File: config.mk
export PLATFORM = asap7
export DESIGN_NAME = dp_ram_burst_reader
export DESIGN_NICKNAME = d
export VERILOG_FILES = /design/src/rtl/dp_ram_burst_reader.sv
export SDC_FILE = /design/constraint.sdc
export NUM_CORES = 1
export LEC_CHECK = 0
export ABC_AREA = 0
export BUFFER_PORTS_ARGS = -buffer_cell BUFx2_ASAP7_75t_R
export CAP_MARGIN = 10
export CORE_MARGIN = 1.5
export CORE_UTILIZATION = 59
export CORNER = WC
export DETAILED_ROUTE_END_ITERATION = 8
export GPL_TIMING_DRIVEN = 1
export HOLD_SLACK_MARGIN = 10.0
export PLACE_DENSITY = 0.86
export SYNTH_ARGS = -nofsm -noshare
export SYNTH_HDL_FRONTEND = slang
export SYNTH_SLANG_ARGS = --single-unit
File: constraint.sdc
# times in ps, capacitances in fF
create_clock -name clk -period 870 [get_ports clk]
set_input_delay 130.5 -clock clk [delete_from_list [all_inputs] [get_ports clk]]
set_output_delay 130.5 -clock clk [all_outputs]
set_load 5 [all_outputs]
File: src/rtl/dp_ram_burst_reader.sv
// rtl/dp_ram_burst_reader.sv - burst read controller for a pipelined dual-port RAM read port
// Issues credit-limited reads, captures returning words into a small FIFO, streams them out.
module dp_ram_burst_reader #(
  parameter int DATA_WIDTH = 32,
  parameter int ADDR_WIDTH = 8,
  parameter int RD_LATENCY = 3,
  parameter int FIFO_DEPTH = 4
) (
  input  logic                  clk,
  input  logic                  sync_reset,
  input  logic                  cmd_valid,
  output logic                  cmd_ready,
  input  logic [ADDR_WIDTH-1:0] cmd_addr,
  input  logic [ADDR_WIDTH-1:0] cmd_len,
  output logic [ADDR_WIDTH-1:0] addrb,
  input  logic [DATA_WIDTH-1:0] dob,
  output logic                  m_tvalid,
  output logic [DATA_WIDTH-1:0] m_tdata,
  output logic                  m_tlast,
  input  logic                  m_tready,
  output logic                  busy
);

  localparam int PTR_W  = $clog2(FIFO_DEPTH);
  localparam int CNT_W  = $clog2(FIFO_DEPTH + 1);
  localparam int STAGES = RD_LATENCY + 1;
  localparam int SUM_W  = $clog2(FIFO_DEPTH + STAGES + 2);

  typedef enum logic [1:0] {IDLE, READ, DRAIN} state_t;

  state_t                  state;
  logic [ADDR_WIDTH-1:0]   cur_addr;
  logic [ADDR_WIDTH-1:0]   remaining;
  logic [STAGES-1:0]       pipe_vld;
  logic [STAGES-1:0]       pipe_last;
  logic [DATA_WIDTH-1:0]   fifo_data [FIFO_DEPTH];
  logic [FIFO_DEPTH-1:0]   fifo_last;
  logic [PTR_W-1:0]        wr_ptr;
  logic [PTR_W-1:0]        rd_ptr;
  logic [CNT_W-1:0]        fifo_count;
  logic [SUM_W-1:0]        inflight_count;
  logic                    accept;
  logic                    issue;
  logic                    issue_last;
  logic                    push;
  logic                    pop;
  logic                    credit_ok;
  logic                    drained;

  // Stage 0 of the flag pipeline lines up with addrb; the last stage lines up with dob.
  always_comb begin
    inflight_count = '0;
    for (int i = 0; i < STAGES; i++) begin
      inflight_count = inflight_count + SUM_W'(pipe_vld[i]);
    end
    pop        = (fifo_count != '0) && m_tready;
    push       = pipe_vld[STAGES-1];
    // A beat leaving the FIFO this cycle frees its slot for the read issued now.
    credit_ok  = (SUM_W'(fifo_count) + inflight_count) < (SUM_W'(FIFO_DEPTH) + SUM_W'(pop));
    accept     = (state == IDLE) && cmd_valid;
    issue      = accept || ((state == READ) && credit_ok);
    issue_last = accept ? (cmd_len == '0) : (remaining == ADDR_WIDTH'(1));
    drained    = (inflight_count == '0) &&
                 ((fifo_count == '0) || ((fifo_count == CNT_W'(1)) && pop));
  end

  always_ff @(posedge clk) begin
    if (push) begin
      fifo_data[wr_ptr] <= dob;
      fifo_last[wr_ptr] <= pipe_last[STAGES-1];
    end
  end

  always_ff @(posedge clk) begin
    if (sync_reset) begin
      state      <= IDLE;
      addrb      <= '0;
      cur_addr   <= '0;
      remaining  <= '0;
      pipe_vld   <= '0;
      pipe_last  <= '0;
      wr_ptr     <= '0;
      rd_ptr     <= '0;
      fifo_count <= '0;
    end else begin
      pipe_vld   <= {pipe_vld[STAGES-2:0], issue};
      pipe_last  <= {pipe_last[STAGES-2:0], issue && issue_last};
      if (issue) begin
        addrb <= accept ? cmd_addr : cur_addr;
      end
      if (push) begin
        wr_ptr <= wr_ptr + PTR_W'(1);
      end
      if (pop) begin
        rd_ptr <= rd_ptr + PTR_W'(1);
      end
      fifo_count <= fifo_count + CNT_W'(push) - CNT_W'(pop);

      // The accept cycle issues the first word, so remaining counts words still to issue.
      case (state)
        IDLE: begin
          if (cmd_valid) begin
            cur_addr  <= cmd_addr + ADDR_WIDTH'(1);
            remaining <= cmd_len;
            state     <= (cmd_len == '0) ? DRAIN : READ;
          end
        end
        READ: begin
          if (credit_ok) begin
            cur_addr  <= cur_addr + ADDR_WIDTH'(1);
            remaining <= remaining - ADDR_WIDTH'(1);
            if (remaining == ADDR_WIDTH'(1)) begin
              state <= DRAIN;
            end
          end
        end
        DRAIN: begin
          if (drained) begin
            state <= IDLE;
          end
        end
        default: state <= IDLE;
      endcase
    end
  end

  assign m_tvalid  = (fifo_count != '0);
  assign m_tdata   = fifo_data[rd_ptr];
  assign m_tlast   = m_tvalid && fifo_last[rd_ptr];
  assign cmd_ready = (state == IDLE);
  assign busy      = (state != IDLE);

endmodule

File: asap7_excerpts/config.mk
# From asap7/config.mk (excerpt)
# A value set with ?= is a default, which the design's own settings replace.
export DONT_USE_CELLS          = *x1p*_ASAP7* *xp*_ASAP7*
export DONT_USE_CELLS          += SDF* ICG*
export PLACE_DENSITY ?= 0.60
export MIN_ROUTING_LAYER       ?= M2
export MIN_CLK_ROUTING_LAYER   ?= M4
export MAX_ROUTING_LAYER       ?= M7
File: asap7_excerpts/tech.lef
# From asap7/lef/asap7_tech_1x_201209.lef (excerpt)
LAYER M1
  TYPE ROUTING ;
  DIRECTION VERTICAL ;
  PITCH 0.036 ;
  WIDTH 0.018 ;
END M1
LAYER M2
  TYPE ROUTING ;
  DIRECTION HORIZONTAL ;
  WIDTH 0.018 ;
  PITCH 0.045 0.036 ;
END M2
LAYER M3
  TYPE ROUTING ;
  DIRECTION VERTICAL ;
  PITCH 0.036 ;
  WIDTH 0.018 ;
END M3
LAYER M4
  TYPE ROUTING ;
  DIRECTION HORIZONTAL ;
  PITCH 0.048 ;
  WIDTH 0.024 ;
END M4
LAYER M5
  TYPE ROUTING ;
  DIRECTION VERTICAL ;
  PITCH 0.048 ;
  WIDTH 0.024 ;
END M5
LAYER M6
  TYPE ROUTING ;
  DIRECTION HORIZONTAL ;
  PITCH 0.064 ;
  WIDTH 0.032 ;
END M6
LAYER M7
  TYPE ROUTING ;
  DIRECTION VERTICAL ;
  PITCH 0.064 ;
  WIDTH 0.032 ;
  TYPE ROUTING ;
  DIRECTION VERTICAL ;
END M7
# From asap7/lef/asap7sc7p5t_28_R_1x_220121a.lef (excerpt)
SITE asap7sc7p5t
  CLASS CORE ;
  SIZE 0.054 BY 0.270 ;
END asap7sc7p5t
File: asap7_excerpts/setRC.tcl
# From asap7/setRC.tcl (excerpt)
# kohm/um and fF/um, for estimates until the routed wires are extracted.
set_layer_rc -layer M2 -resistance 4.62311E-02 -capacitance 1.84542E-01
set_layer_rc -layer M3 -resistance 3.63251E-02 -capacitance 1.53955E-01
set_layer_rc -layer M4 -resistance 2.03083E-02 -capacitance 1.89434E-01
set_layer_rc -layer M5 -resistance 1.93005E-02 -capacitance 1.71593E-01
set_layer_rc -layer M6 -resistance 1.18619E-02 -capacitance 1.76146E-01
set_layer_rc -layer M7 -resistance 1.25311E-02 -capacitance 1.47030E-01
set_wire_rc -signal -resistance 3.23151E-02 -capacitance 1.73323E-01
set_wire_rc -clock -resistance 5.13971E-02 -capacitance 1.44549E-01
File: asap7_excerpts/cells.lib
/* An excerpt, not the whole library; the values are those that the flow read. Cells: for some kinds
   of gate, the type with the most total area after synthesis (run 1). It also covers part of the
   worst setup path after synthesis (run 1). Delay tables are given for some arcs of that path, cut
   to the rows and columns near its slews and loads. The other tables are samples, cut to their
   first index points. All files have the units and conditions of the first. Other cells, attributes
   and tables are omitted. */
/* asap7/lib/NLDM/asap7sc7p5t_AO_RVT_SS_nldm_211120.lib.gz */
library (asap7sc7p5t_AO_RVT_SS_nldm_211120) {
  delay_model : table_lookup;
  capacitive_load_unit (1,ff);
  leakage_power_unit : "1pW";
  time_unit : "1ps";
  voltage_unit : "1V";
  nom_temperature : 100;
  nom_voltage : 0.63;
  operating_conditions (PVT_0P63V_100C) {
    process : 1;
    temperature : 100;
    voltage : 0.63;
  }
  lu_table_template (delay_template_7x7_x1) {
    variable_1 : input_net_transition;
    variable_2 : total_output_net_capacitance;
  }
  cell (AO21x1_ASAP7_75t_R) {
    area : 0.08748;
    leakage_power () {
      value : 1595.57;
    }
    pin (Y) {
      direction : output;
      function : "(A1 * A2) + (B)";
      timing () {
        related_pin : "A2";
        timing_sense : positive_unate;
        timing_type : combinational;
        cell_fall (delay_template_7x7_x1) {
          index_1 ("5, 10, 20");
          index_2 ("0.72, 1.44");
          values ( \
            "28.6796, 33.2512", \
            "29.8134, 34.3991", \
            "32.7014, 37.2763" \
          );
        }
      }
    }
    pin (A1) {
      direction : input;
      capacitance : 0.514506;
      rise_capacitance : 0.514506;
      fall_capacitance : 0.50706;
    }
    pin (A2) {
      direction : input;
      capacitance : 0.528252;
      rise_capacitance : 0.528014;
      fall_capacitance : 0.528252;
    }
    pin (B) {
      direction : input;
      capacitance : 0.529141;
      rise_capacitance : 0.525341;
      fall_capacitance : 0.529141;
    }
  }
}
/* asap7/lib/NLDM/asap7sc7p5t_INVBUF_RVT_SS_nldm_220122.lib.gz */
library (asap7sc7p5t_INVBUF_RVT_SS_nldm_211120) {
  lu_table_template (delay_template_7x7_x1) {
    variable_1 : input_net_transition;
    variable_2 : total_output_net_capacitance;
  }
  cell (BUFx2_ASAP7_75t_R) {
    area : 0.0729;
    leakage_power () {
      value : 1885.9;
    }
    pin (Y) {
      direction : output;
      function : "A";
    }
    pin (A) {
      direction : input;
      capacitance : 0.5065;
      rise_capacitance : 0.5065;
      fall_capacitance : 0.506375;
    }
  }
  cell (BUFx6f_ASAP7_75t_R) {
    area : 0.1458;
    pin (Y) {
      direction : output;
      function : "A";
      timing () {
        related_pin : "A";
        timing_sense : positive_unate;
        timing_type : combinational;
        cell_fall (delay_template_7x7_x1) {
          index_1 ("10, 20, 40, 80");
          index_2 ("2.88, 5.76, 11.52");
          values ( \
            "25.3251, 28.6431, 34.2268", \
            "28.8082, 32.1925, 37.8381", \
            "35.6888, 39.0962, 44.7122", \
            "45.8207, 49.4843, 55.4354" \
          );
        }
      }
    }
    pin (A) {
      direction : input;
      capacitance : 1.11924;
      rise_capacitance : 1.11924;
      fall_capacitance : 1.11802;
    }
  }
  cell (INVx1_ASAP7_75t_R) {
    area : 0.04374;
    pin (Y) {
      direction : output;
      function : "!A";
      timing () {
        related_pin : "A";
        timing_sense : negative_unate;
        timing_type : combinational;
        cell_rise (delay_template_7x7_x1) {
          index_1 ("20, 40, 80");
          index_2 ("1.44, 2.88, 5.76, 11.52");
          values ( \
            "20.0288, 29.3156, 47.7034, 84.4857", \
            "26.8262, 36.9058, 55.3468, 92.0173", \
            "36.0015, 49.924, 70.5385, 107.323" \
          );
        }
      }
    }
    pin (A) {
      direction : input;
      capacitance : 0.578766;
      rise_capacitance : 0.578766;
      fall_capacitance : 0.578112;
    }
  }
}
/* asap7/lib/NLDM/asap7sc7p5t_SEQ_RVT_SS_nldm_220123.lib */
library (asap7sc7p5t_SEQ_RVT_SS_nldm_220123) {
  lu_table_template (delay_template_7x7) {
    variable_1 : input_net_transition;
    variable_2 : total_output_net_capacitance;
  }
  power_lut_template (passive_power_template_7x1) {
    variable_1 : input_transition_time;
  }
  cell (DFFHQNx1_ASAP7_75t_R) {
    area : 0.2916;
    leakage_power () {
      value : 3148.24;
    }
    pin (QN) {
      direction : output;
      function : "IQN";
      timing () {
        related_pin : "CLK";
        timing_sense : non_unate;
        timing_type : rising_edge;
        cell_fall (delay_template_7x7) {
          index_1 ("5, 10, 20");
          index_2 ("1.44, 2.88, 5.76");
          values ( \
            "77.2515, 90.3294, 109.369", \
            "79.0601, 92.1511, 111.196", \
            "82.6789, 95.7604, 114.813" \
          );
        }
      }
    }
    pin (CLK) {
      direction : input;
      capacitance : 0.446638;
      rise_capacitance : 0.446567;
      fall_capacitance : 0.446638;
      internal_power () {
        when : "(!D * !QN)";
        fall_power (passive_power_template_7x1) {
          index_1 ("5, 10, 20");
          values ( \
            "0.451302, 0.449199, 0.445102" \
          );
        }
      }
    }
    pin (D) {
      direction : input;
      capacitance : 0.524726;
      rise_capacitance : 0.524726;
      fall_capacitance : 0.518657;
    }
    ff (IQN,IQNN) {
      clocked_on : "CLK";
      next_state : "!D";
    }
  }
}
/* asap7/lib/NLDM/asap7sc7p5t_SIMPLE_RVT_SS_nldm_211120.lib.gz */
library (asap7sc7p5t_SIMPLE_RVT_SS_nldm_211120) {
  lu_table_template (delay_template_7x7_x1) {
    variable_1 : input_net_transition;
    variable_2 : total_output_net_capacitance;
  }
  cell (FAx1_ASAP7_75t_R) {
    area : 0.20412;
    pin (CON) {
      direction : output;
      function : "(!A * !B) + (!A * !CI) + (!B * !CI)";
    }
    pin (SN) {
      direction : output;
      function : "(A * B * !CI) + (A * !B * CI) + (!A * B * CI) + (!A * !B * !CI)";
      timing () {
        related_pin : "CI";
        timing_sense : non_unate;
        timing_type : combinational;
        cell_fall (delay_template_7x7_x1) {
          index_1 ("20, 40, 80");
          index_2 ("1.44, 2.88, 5.76");
          values ( \
            "82.4697, 126.206, 213.681", \
            "87.9102, 131.954, 219.556", \
            "100.168, 144.873, 230.908" \
          );
        }
      }
    }
    pin (A) {
      direction : input;
      capacitance : 1.68142;
      rise_capacitance : 1.68142;
      fall_capacitance : 1.67812;
    }
    pin (B) {
      direction : input;
      capacitance : 1.83977;
      rise_capacitance : 1.83875;
      fall_capacitance : 1.83977;
    }
    pin (CI) {
      direction : input;
      capacitance : 1.3961;
      rise_capacitance : 1.3915;
      fall_capacitance : 1.3961;
    }
  }
  cell (NOR2x1_ASAP7_75t_R) {
    area : 0.08748;
    leakage_power () {
      value : 1352.53;
    }
    pin (Y) {
      direction : output;
      function : "(!A * !B)";
    }
    pin (A) {
      direction : input;
      capacitance : 0.940205;
      rise_capacitance : 0.913092;
      fall_capacitance : 0.940205;
    }
    pin (B) {
      direction : input;
      capacitance : 0.955654;
      rise_capacitance : 0.955654;
      fall_capacitance : 0.953931;
    }
  }
  cell (OR3x1_ASAP7_75t_R) {
    area : 0.08748;
    pin (Y) {
      direction : output;
      function : "(A) + (B) + (C)";
      timing () {
        related_pin : "C";
        timing_sense : positive_unate;
        timing_type : combinational;
        cell_fall (delay_template_7x7_x1) {
          index_1 ("10, 20, 40, 80");
          index_2 ("0.72, 1.44");
          values ( \
            "44.2832, 49.8127", \
            "46.2898, 51.8108", \
            "49.9615, 55.4759", \
            "55.8616, 61.5917" \
          );
        }
      }
    }
    pin (A) {
      direction : input;
      capacitance : 0.549179;
      rise_capacitance : 0.549179;
      fall_capacitance : 0.548439;
    }
    pin (B) {
      direction : input;
      capacitance : 0.510903;
      rise_capacitance : 0.504309;
      fall_capacitance : 0.510903;
    }
    pin (C) {
      direction : input;
      capacitance : 0.511424;
      rise_capacitance : 0.50249;
      fall_capacitance : 0.511424;
    }
  }
}
=== The excerpt's cells in the synthesized netlist (run 1) ===
{| class="wikitable"
|+ Instances and area
! cell type !! number !! area (um^2)
|-
| DFFHQNx1 || 175 || 51.030
|-
| AO21x1 || 218 || 19.071
|-
| NOR2x1 || 179 || 15.659
|-
| BUFx2 || 72 || 5.249
|-
| INVx1 || 95 || 4.155
|-
| OR3x1 || 11 || 0.962
|-
| FAx1 || 2 || 0.408
|-
| BUFx6f || 2 || 0.292
|-
| other types (26) || 222 || 23.678
|-
| total || 976 || 120.504
|}

=== Cell delays on the worst setup path before layout (run 1) ===
No wires, ideal clock.

* Kind: register -> register
* Clock arrival at the launching flip-flop: 0.0 ps

{| class="wikitable"
|+ Arc by arc
! cell type !! pins !! edge in and out !! input slew (ps) !! load (fF) !! arc delay (ps) !! output arrival (ps)
|-
| DFFHQNx1 || CLK->QN || rise->fall || 0.0 || 2.41 || 84.3 || 84.3
|-
| INVx1 || A->Y || fall->rise || 50.1 || 4.48 || 50.8 || 135.0
|-
| FAx1 || CI->SN || rise->fall || 72.6 || 3.21 || 152.4 || 287.5
|-
| OR2x2 || B->Y || fall->fall || 108.6 || 1.59 || 60.2 || 347.7
|-
| AO21x1 || B->Y || fall->fall || 21.9 || 0.47 || 33.7 || 381.4
|-
| AO32x1 || A1->Y || fall->fall || 12.9 || 1.12 || 45.2 || 426.6
|-
| BUFx6f || A->Y || fall->fall || 23.3 || 5.61 || 33.2 || 459.8
|-
| AO21x1 || A2->Y || fall->fall || 16.9 || 1.12 || 34.3 || 494.1
|-
| BUFx6f || A->Y || fall->fall || 19.3 || 5.91 || 32.1 || 526.2
|-
| BUFx3 || A->Y || fall->fall || 17.3 || 7.61 || 41.3 || 567.5
|-
| OR3x1 || C->Y || fall->fall || 32.3 || 1.17 || 52.0 || 619.5
|-
| OAI21x1 || B->Y || fall->rise || 23.7 || 0.52 || 13.0 || 632.6
|}

* Arrival time: 632.6 ps
* Required time: 840.1 ps
* Setup slack: 207.5 ps

==> flow_summary_export.csv, run 1 <==
group,metric,value,unit
worst_setup_path,required,985,ps
synth,seq_area_frac_synth,42.3,%
synth,synthCells,976,
min_path,min_path_type,"in -> reg",
synth,yosysTopAreaCellShare,42.3,%
synth,syn-mean-instance-area,0.123,µm²
timing,period_minus_slack,812,ps
clock_network,cts_setup_buffers,0,
timing,final-hold-violation-count,0,
global_route,grt_max_degree,68,
min_path,whs_endpoint,"addrb[6]",
global_route,grt_overflow,0,
placement,hpwlAfterDp,1.35,mm
synth,synth.cell_area,121,µm²
floorplan,top_level_ports,96,
timing,setup_tns,0,ps
clock_network,cts_hold_buffers,0,
timing,min_period_over_period,93.3,%
clock_network,cts_resized,0,
timing,setup_viol,0,
placement,globalplace.congestion,0.526,
clock_network,numCtsBuffers,17,
timing,rsz0062_at_grt,"no",
min_path,hp-start,"cmd_addr[6]",
route,wl,2.05,mm
cells_and_area,nets,1076,
pwr,clock_power_share,25.3,%
floorplan,start_util,60.2,%
route,drt_iter0_drc,181,
worst_setup_path,rr_worst_depth,9,
global_route,grt_util_all_layers,8.38,%
floorplan,fp.dieW,17.3,µm
timing,slew-limit-headroom,13.2,%
timing,tightest_slew,278,ps
placement,dpl.cell_count,1107,
worst_setup_path,crit_type,"reg -> reg",
synth,synth_cell_types,34,
pwr,seqPwrFrac,38.4,%
flow_run,cap_violations,0,
timing,max_freq,1.23,GHz
floorplan,row_count,52,
placement,io_buffer_count,95,
route,wl_per_cell,1.80,µm
worst_setup_path,worstPathCellList,"INVx1 -> FAx1 -> OR2x2 -> AO21x1 -> AO32x1 -> AO21x1 -> BUFx2 -> OAI21x1 -> AO32x1",
status,status,"completed",
clock_network,cts_root_buffer,"BUFx4",
worst_setup_path,path_buf_inv,2,
worst_setup_path,cp.arrival,927,ps
clock_network,htree_levels,4,
pwr,powerDensity,5690,nW/µm²
pwr,vdd_drop_max,2090,µV
route,final_antenna_net_count,0,
cells_and_area,diodes,0,
worst_setup_path,cp_slowest_cell,"FAx1",
synth,ys_warn_count,1,
synth,yosys-top-cells-area,"DFFHQNx1, AO21x1, NOR2x1, BUFx2, NAND2x1",
cells_and_area,fin_cells,1139,
cells_and_area,final_layout_size_suffix_gt1_share,22.5,%
clock_network,cts_tree,"done",
cells_and_area,areaGrowthSynthToFinish,9.62,%
floorplan,core-area,200,µm²
route,drc_errors,0,
pwr,internal-power,504,µW
worst_setup_path,slowest_delay,163,ps
global_route,grt_pass1_wl,3.39,mm
pwr,p_leak,1.68,µW
route,first_pass_iters,4,
synth,synth_seq_cells,175,
timing,finalClockSkew,9.04,ps
worst_setup_path,end_kind,"flop",
synth,syn_nets,1030,
clock_network,clockBufferDepth,2,
floorplan,die_y,17.3,µm
route,viasPerCell,7.04,
worst_setup_path,r2r_slack,58,ps
worst_setup_path,r2r_start,"pipe_vld[3]",
floorplan,fp.dieArea,299,µm²
clock_network,path_clk_slew,27,ps
clock_network,clock_latency,126,ps
pwr,p_sw,247,µW
clock_network,numClockSinks,175,
route,vias,8020,
worst_setup_path,cp_top_family,"compound AO/OA/AOI/OAI gates",
timing,maxSlewViolCount,0,
global_route,grt_pass1_vias,7407,
worst_setup_path,cp_max_fo,19,
worst_setup_path,startpoint_type,"flop",
min_path,hold_depth,2,
pwr,comb_power_share,36.3,%
synth,yosys.area.top_type,"DFFHQNx1",
pwr,p_sw_share,32.8,%
worst_setup_path,r2r-end,"remaining[3]",
-- layer usage --
metal | routed length [µm] | share of wire [%] | track usage [%] | vias up
M1 | - | - | - | 3293
M2 | 810 | 39 | 18.8 | 4254
M3 | 989 | 48 | 16.7 | 395
M4 | 177 | 8.6 | 2.52 | 78
M5 | 77 | 3.7 | 2.82 | 0
M6 | 0 | 0 | 0 | 0
M7 | 0 | 0 | 0 | -
-- cell type report --
type	count	area (µm²)
Timing Repair Buffer	105	7.95
Clock inverter	5	0.496
Clock buffer	27	6.17
Multi-Input combinational cell	626	59.1
Tap cell	104	3.03
Sequential cell	175	51.1
Inverter	97	4.27
Fill cell	1030	68.1
-- cell usage after synthesis --
| cell | count |
|---|---|
| AND3x1 | 19 |
| NAND2x1 | 60 |
| AOI211x1 | 3 |
| OR5x1 | 1 |
| OAI21x1 | 6 |
| NOR3x1 | 2 |
| AND2x2 | 17 |
| AOI22x1 | 1 |
| FAx1 | 2 |
| XNOR2x2 | 5 |
| BUFx4f | 1 |
| NAND3x1 | 2 |
| OA31x2 | 1 |
| AO221x1 | 3 |
| DFFHQNx1 | 175 |
| BUFx6f | 2 |
| NOR2x1 | 179 |
| OA21x2 | 16 |
| BUFx3 | 2 |
| BUFx2 | 72 |
| INVx2 | 2 |
| AO21x1 | 218 |
| OA211x2 | 41 |
| OAI22x1 | 1 |
| OR4x1 | 3 |
| OR3x1 | 11 |
| AOI21x1 | 3 |
| AND4x1 | 7 |
| XOR2x2 | 7 |
| INVx1 | 95 |
| BUFx12f | 1 |
| AO22x1 | 1 |
| OR2x2 | 5 |
| AO32x1 | 12 |
-- worst register-to-register path, stage by stage (launching register included) --
cell	delay (ps)
DFFHQNx1	97
INVx1	56
FAx1	163
OR2x2	70
AO21x1	28
AO32x1	84
AO21x1	138
BUFx2	89
OAI21x1	24
AO32x1	53
-- worst max-delay path by stage --
| stage | cells after the start | slack, ps | startpoint | end |
|---|---|---|---|---|
| 6_report | 9 | 58 | pipe_vld[3] | remaining[3] |
| 5_1_grt | 9 | 43 | pipe_vld[3] | remaining[3] |
| 3_5_place_dp | 9 | 82 | pipe_vld[3] | remaining[5] |
| 2_1_floorplan | 11 | 208 | pipe_vld[3] | cur_addr[4] |
| 4_1_cts | 9 | 74 | pipe_vld[3] | remaining[3] |
| 3_3_place_gp | 9 | 100 | pipe_vld[3] | remaining[3] |
-- stage by stage --
stage | hold WS [ps] | power [µW] | setup WS [ps] | utilization, % | instance area, µm²
after floorplan | 71.7 | 528 | 208 | - | 121
after global placement | 72.4 | 566 | 100 | 62.7 | 125
after detailed placement | 73.7 | 568 | 82.2 | 62.7 | 125
after CTS | 34.3 | 755 | 73.7 | 66.0 | 132
after global routing | 29.4 | 775 | 43.4 | 66.0 | 132
final | 36.6 | 752 | 58.0 | 66.0 | 132
-- kinds of logic after synthesis --
| family | synth area share (%) |
|---|---|
| AND/OR/NAND/NOR | 22.6 |
| flip-flops | 42.3 |
| buffers and inverters | 8.60 |
| adder cells (fa/ha/maj) | 0.339 |
| XOR/XNOR | 1.60 |
| AO/OA/AOI/OAI | 24.5 |
-- cells in the final DEF, fill, tap and decap left out, types with 2 or more instances in the layout --
cell type / instances
AND4x1: 7
BUFx24: 4
BUFx2: 99
AOI211x1: 3
OR4x1: 3
AOI21x1: 3
OAI21x1: 6
BUFx6f: 2
INVx2: 2
AND2x2: 17
AND3x1: 19
BUFx5: 3
AO21x1: 218
NOR2x1: 179
INVx5: 3
NAND2x1: 60
AO221x1: 3
OR3x1: 11
NOR3x1: 2
XOR2x2: 7
BUFx10: 20
XNOR2x2: 5
OR2x2: 5
NAND3x1: 2
FAx1: 2
AO32x1: 12
DFFHQNx1: 173
INVx1: 95
OA211x2: 41
BUFx4f: 2
OA21x2: 16
-- state kept, by name, indices dropped and copies added, names as in the netlist, named ones only --
name / count
addrb: 8
fifo_data: 128
state: 2
rd_ptr: 2
fifo_count: 3
pipe_last: 4
cur_addr: 8
remaining: 8
fifo_last: 4
wr_ptr: 2
pipe_vld: 4
-- power groups by stage --
| stage | clock network, µW | logic (µW) | registers (µW) |
|---|---|---|---|
| after detailed placement | 0 | 273 | 296 |
| after CTS | 192 | 274 | 289 |
| final | 190 | 273 | 289 |
| after global placement | 0 | 270 | 295 |
| after floorplan | 0 | 244 | 284 |
| after global routing | 198 | 286 | 292 |
(Power assumes the default switching activity.)
==> run 2, diff against run 1 <==
- BUFFER_PORTS_ARGS: -buffer_cell BUFx2_ASAP7_75t_R -> unset
- CORE_UTILIZATION: 59 -> 45
- DONT_BUFFER_PORTS: unset -> 1
- PLACE_DENSITY: 0.86 -> 0.67
==> run 2 against run 1 <==
Wire length up 6.6%. Critical path type unchanged. Clock-buffer cell count down 8. Maximum frequency up 5.0%.
==> flow_summary_export.csv, run 2 (same netlist as run 1, synthesis figures left out) <==
group,metric,value,unit
status,status,"completed",
clock_network,path_clk_slew,30,ps
global_route,grt_max_degree,71,
placement,io_buffer_count,0,
placement,globalplace.congestion,0.524,
floorplan,row_count,60,
timing,finalClockSkew,10.1,ps
floorplan,fp.dieArea,375,µm²
clock_network,clock_latency,128,ps
cells_and_area,final_cell_mix,"AO21x1, NOR2x1, DFFHQNx1",
global_route,grt_pass1_vias,7047,
flow_run,cap_violations,0,
cells_and_area,fin_area,129,µm²
pwr,powerDensity,5440,nW/µm²
placement,dpl.cell_count,1031,
timing,maxSlewViolCount,0,
cells_and_area,regArea,51.1,µm²
worst_setup_path,crit_type,"reg -> reg",
timing,slew-limit-headroom,17.7,%
worst_setup_path,cp.arrival,874,ps
timing,period_minus_slack,773,ps
cells_and_area,multi_input_area,59.1,µm²
cells_and_area,fin_cells,1105,
route,first_pass_iters,2,
cells_and_area,nets,1026,
timing,setup_tns,0,ps
global_route,grt_overflow,0,
cells_and_area,final_layout_size_suffix_gt1_share,18.7,%
clock_network,cts_root_buffer,"BUFx4",
floorplan,top_level_ports,96,
cells_and_area,areaGrowthSynthToFinish,7.14,%
placement,hpwlAfterDp,1.37,mm
clock_network,cts_tree,"done",
route,drc_errors,0,
worst_setup_path,required,971,ps
timing,final-hold-violation-count,0,
cells_and_area,nFillCells,1418,
route,final_antenna_net_count,0,
route,vias,7612,
floorplan,core-area,264,µm²
cells_and_area,largest_reg_flops,128,
clock_network,numCtsBuffers,17,
worst_setup_path,startpoint_type,"flop",
cells_and_area,diodes,0,
route,wl,2.19,mm
floorplan,die_y,19.4,µm
clock_network,cts_resized,0,
route,viasPerCell,6.89,
cells_and_area,top_register,"fifo_data",
timing,min_period_over_period,88.9,%
worst_setup_path,end_kind,"flop",
cells_and_area,layout_commonest_cell,"AO21x1",
route,drt_iter0_drc,225,
floorplan,start_util,45.6,%
placement,pre_cts_slack,112,ps
timing,tightest_slew,263,ps
clock_network,numClockSinks,175,
global_route,grt_pass1_wl,3.45,mm
floorplan,fp.dieW,19.4,µm
worst_setup_path,cp_max_fo,16,
global_route,grt_util_all_layers,7.15,%
timing,setup_viol,0,
clock_network,htree_levels,4,
min_path,min_path_type,"in -> reg",
route,wl_per_cell,1.98,µm
pwr,vdd_drop_max,2580,µV
timing,max_freq,1.29,GHz
timing,fin_ws,96.9,ps
pwr,p_leak,1.58,µW
placement,placed_area,119,µm²
timing,rsz0062_at_grt,"no",
clock_network,clockBufferDepth,2,
[run 2: changes by cell type in the layout (fill, tap and decap cells not counted), sizes merged]
cell,delta
CKINVDC,+7
INV,+1
BUF,-58
[run 2: worst paths after layout]
| path | slack, ps | depth (start not counted) | start | endpoint |
|---|---|---|---|---|
| setup / recovery | 97 | 9 | pipe_vld[3] | remaining[6] |
| hold / removal | 32 | 2 | cmd_addr[7] | addrb[7] |
| setup reg to reg | 97 | 9 | pipe_vld[3] | remaining[6] |
| hold reg to reg | 72 | 1 | pipe_last[2] | pipe_last[3] |
[run 2: critical path, cell delays in order (launching register included)]
cell and delay (ps):
DFFHQNx1 95, INVx1 54, FAx1 180, AND4x1 60, AO21x1 44, AND2x2 51, AO21x1 100, BUFx3 73
OA211x2 66, AOI211x1 22
[run 2: cell type report]
| class | instances | share of cell area (%) |
|---|---|---|
| clock buffer | 19 | 3.11 |
| clock inverter | 13 | 2.29 |
| inverter | 97 | 3.32 |
| multi-input combinational | 626 | 45.8 |
| sequential | 175 | 39.6 |
| tap | 120 | 2.71 |
| timing repair buffer | 55 | 3.23 |
[run 2: stage by stage]
stage | hold slack [ps] | util [%] | total power [µW]
5_1_grt | 24.6 | 48.9 | 728
6_report | 32.2 | 48.9 | 702
3_5_place_dp | 71.1 | 45.1 | 538
3_3_place_gp | 71.3 | 45.1 | 538
2_1_floorplan | 71.7 | - | 528
4_1_cts | 10.4 | 48.8 | 707
[run 2: timing repair]
action,in CTS,in global routing
hold buffers,41,1
setup buffers,0,0
endpoints found under the hold margin,148,7
[run 2: per-layer routing]
layer / up-vias / global-route usage (%) / wire length [µm]
M3: 318 / 13.4 / 984
M6: 0 / 0 / 0
M5: 0 / 2.43 / 95
M7: - / 0 / 0
M2: 4020 / 16.9 / 941
M1: 3193 / - / -
M4: 81 / 2.36 / 167
[run 2: power breakdown]
part | internal (µW) | total (µW) | switching, µW
combinational | 110 | 251 | 141
clock | 86.1 | 168 | 81.6
sequential | 253 | 283 | 29.7
total | 448 | 702 | 252
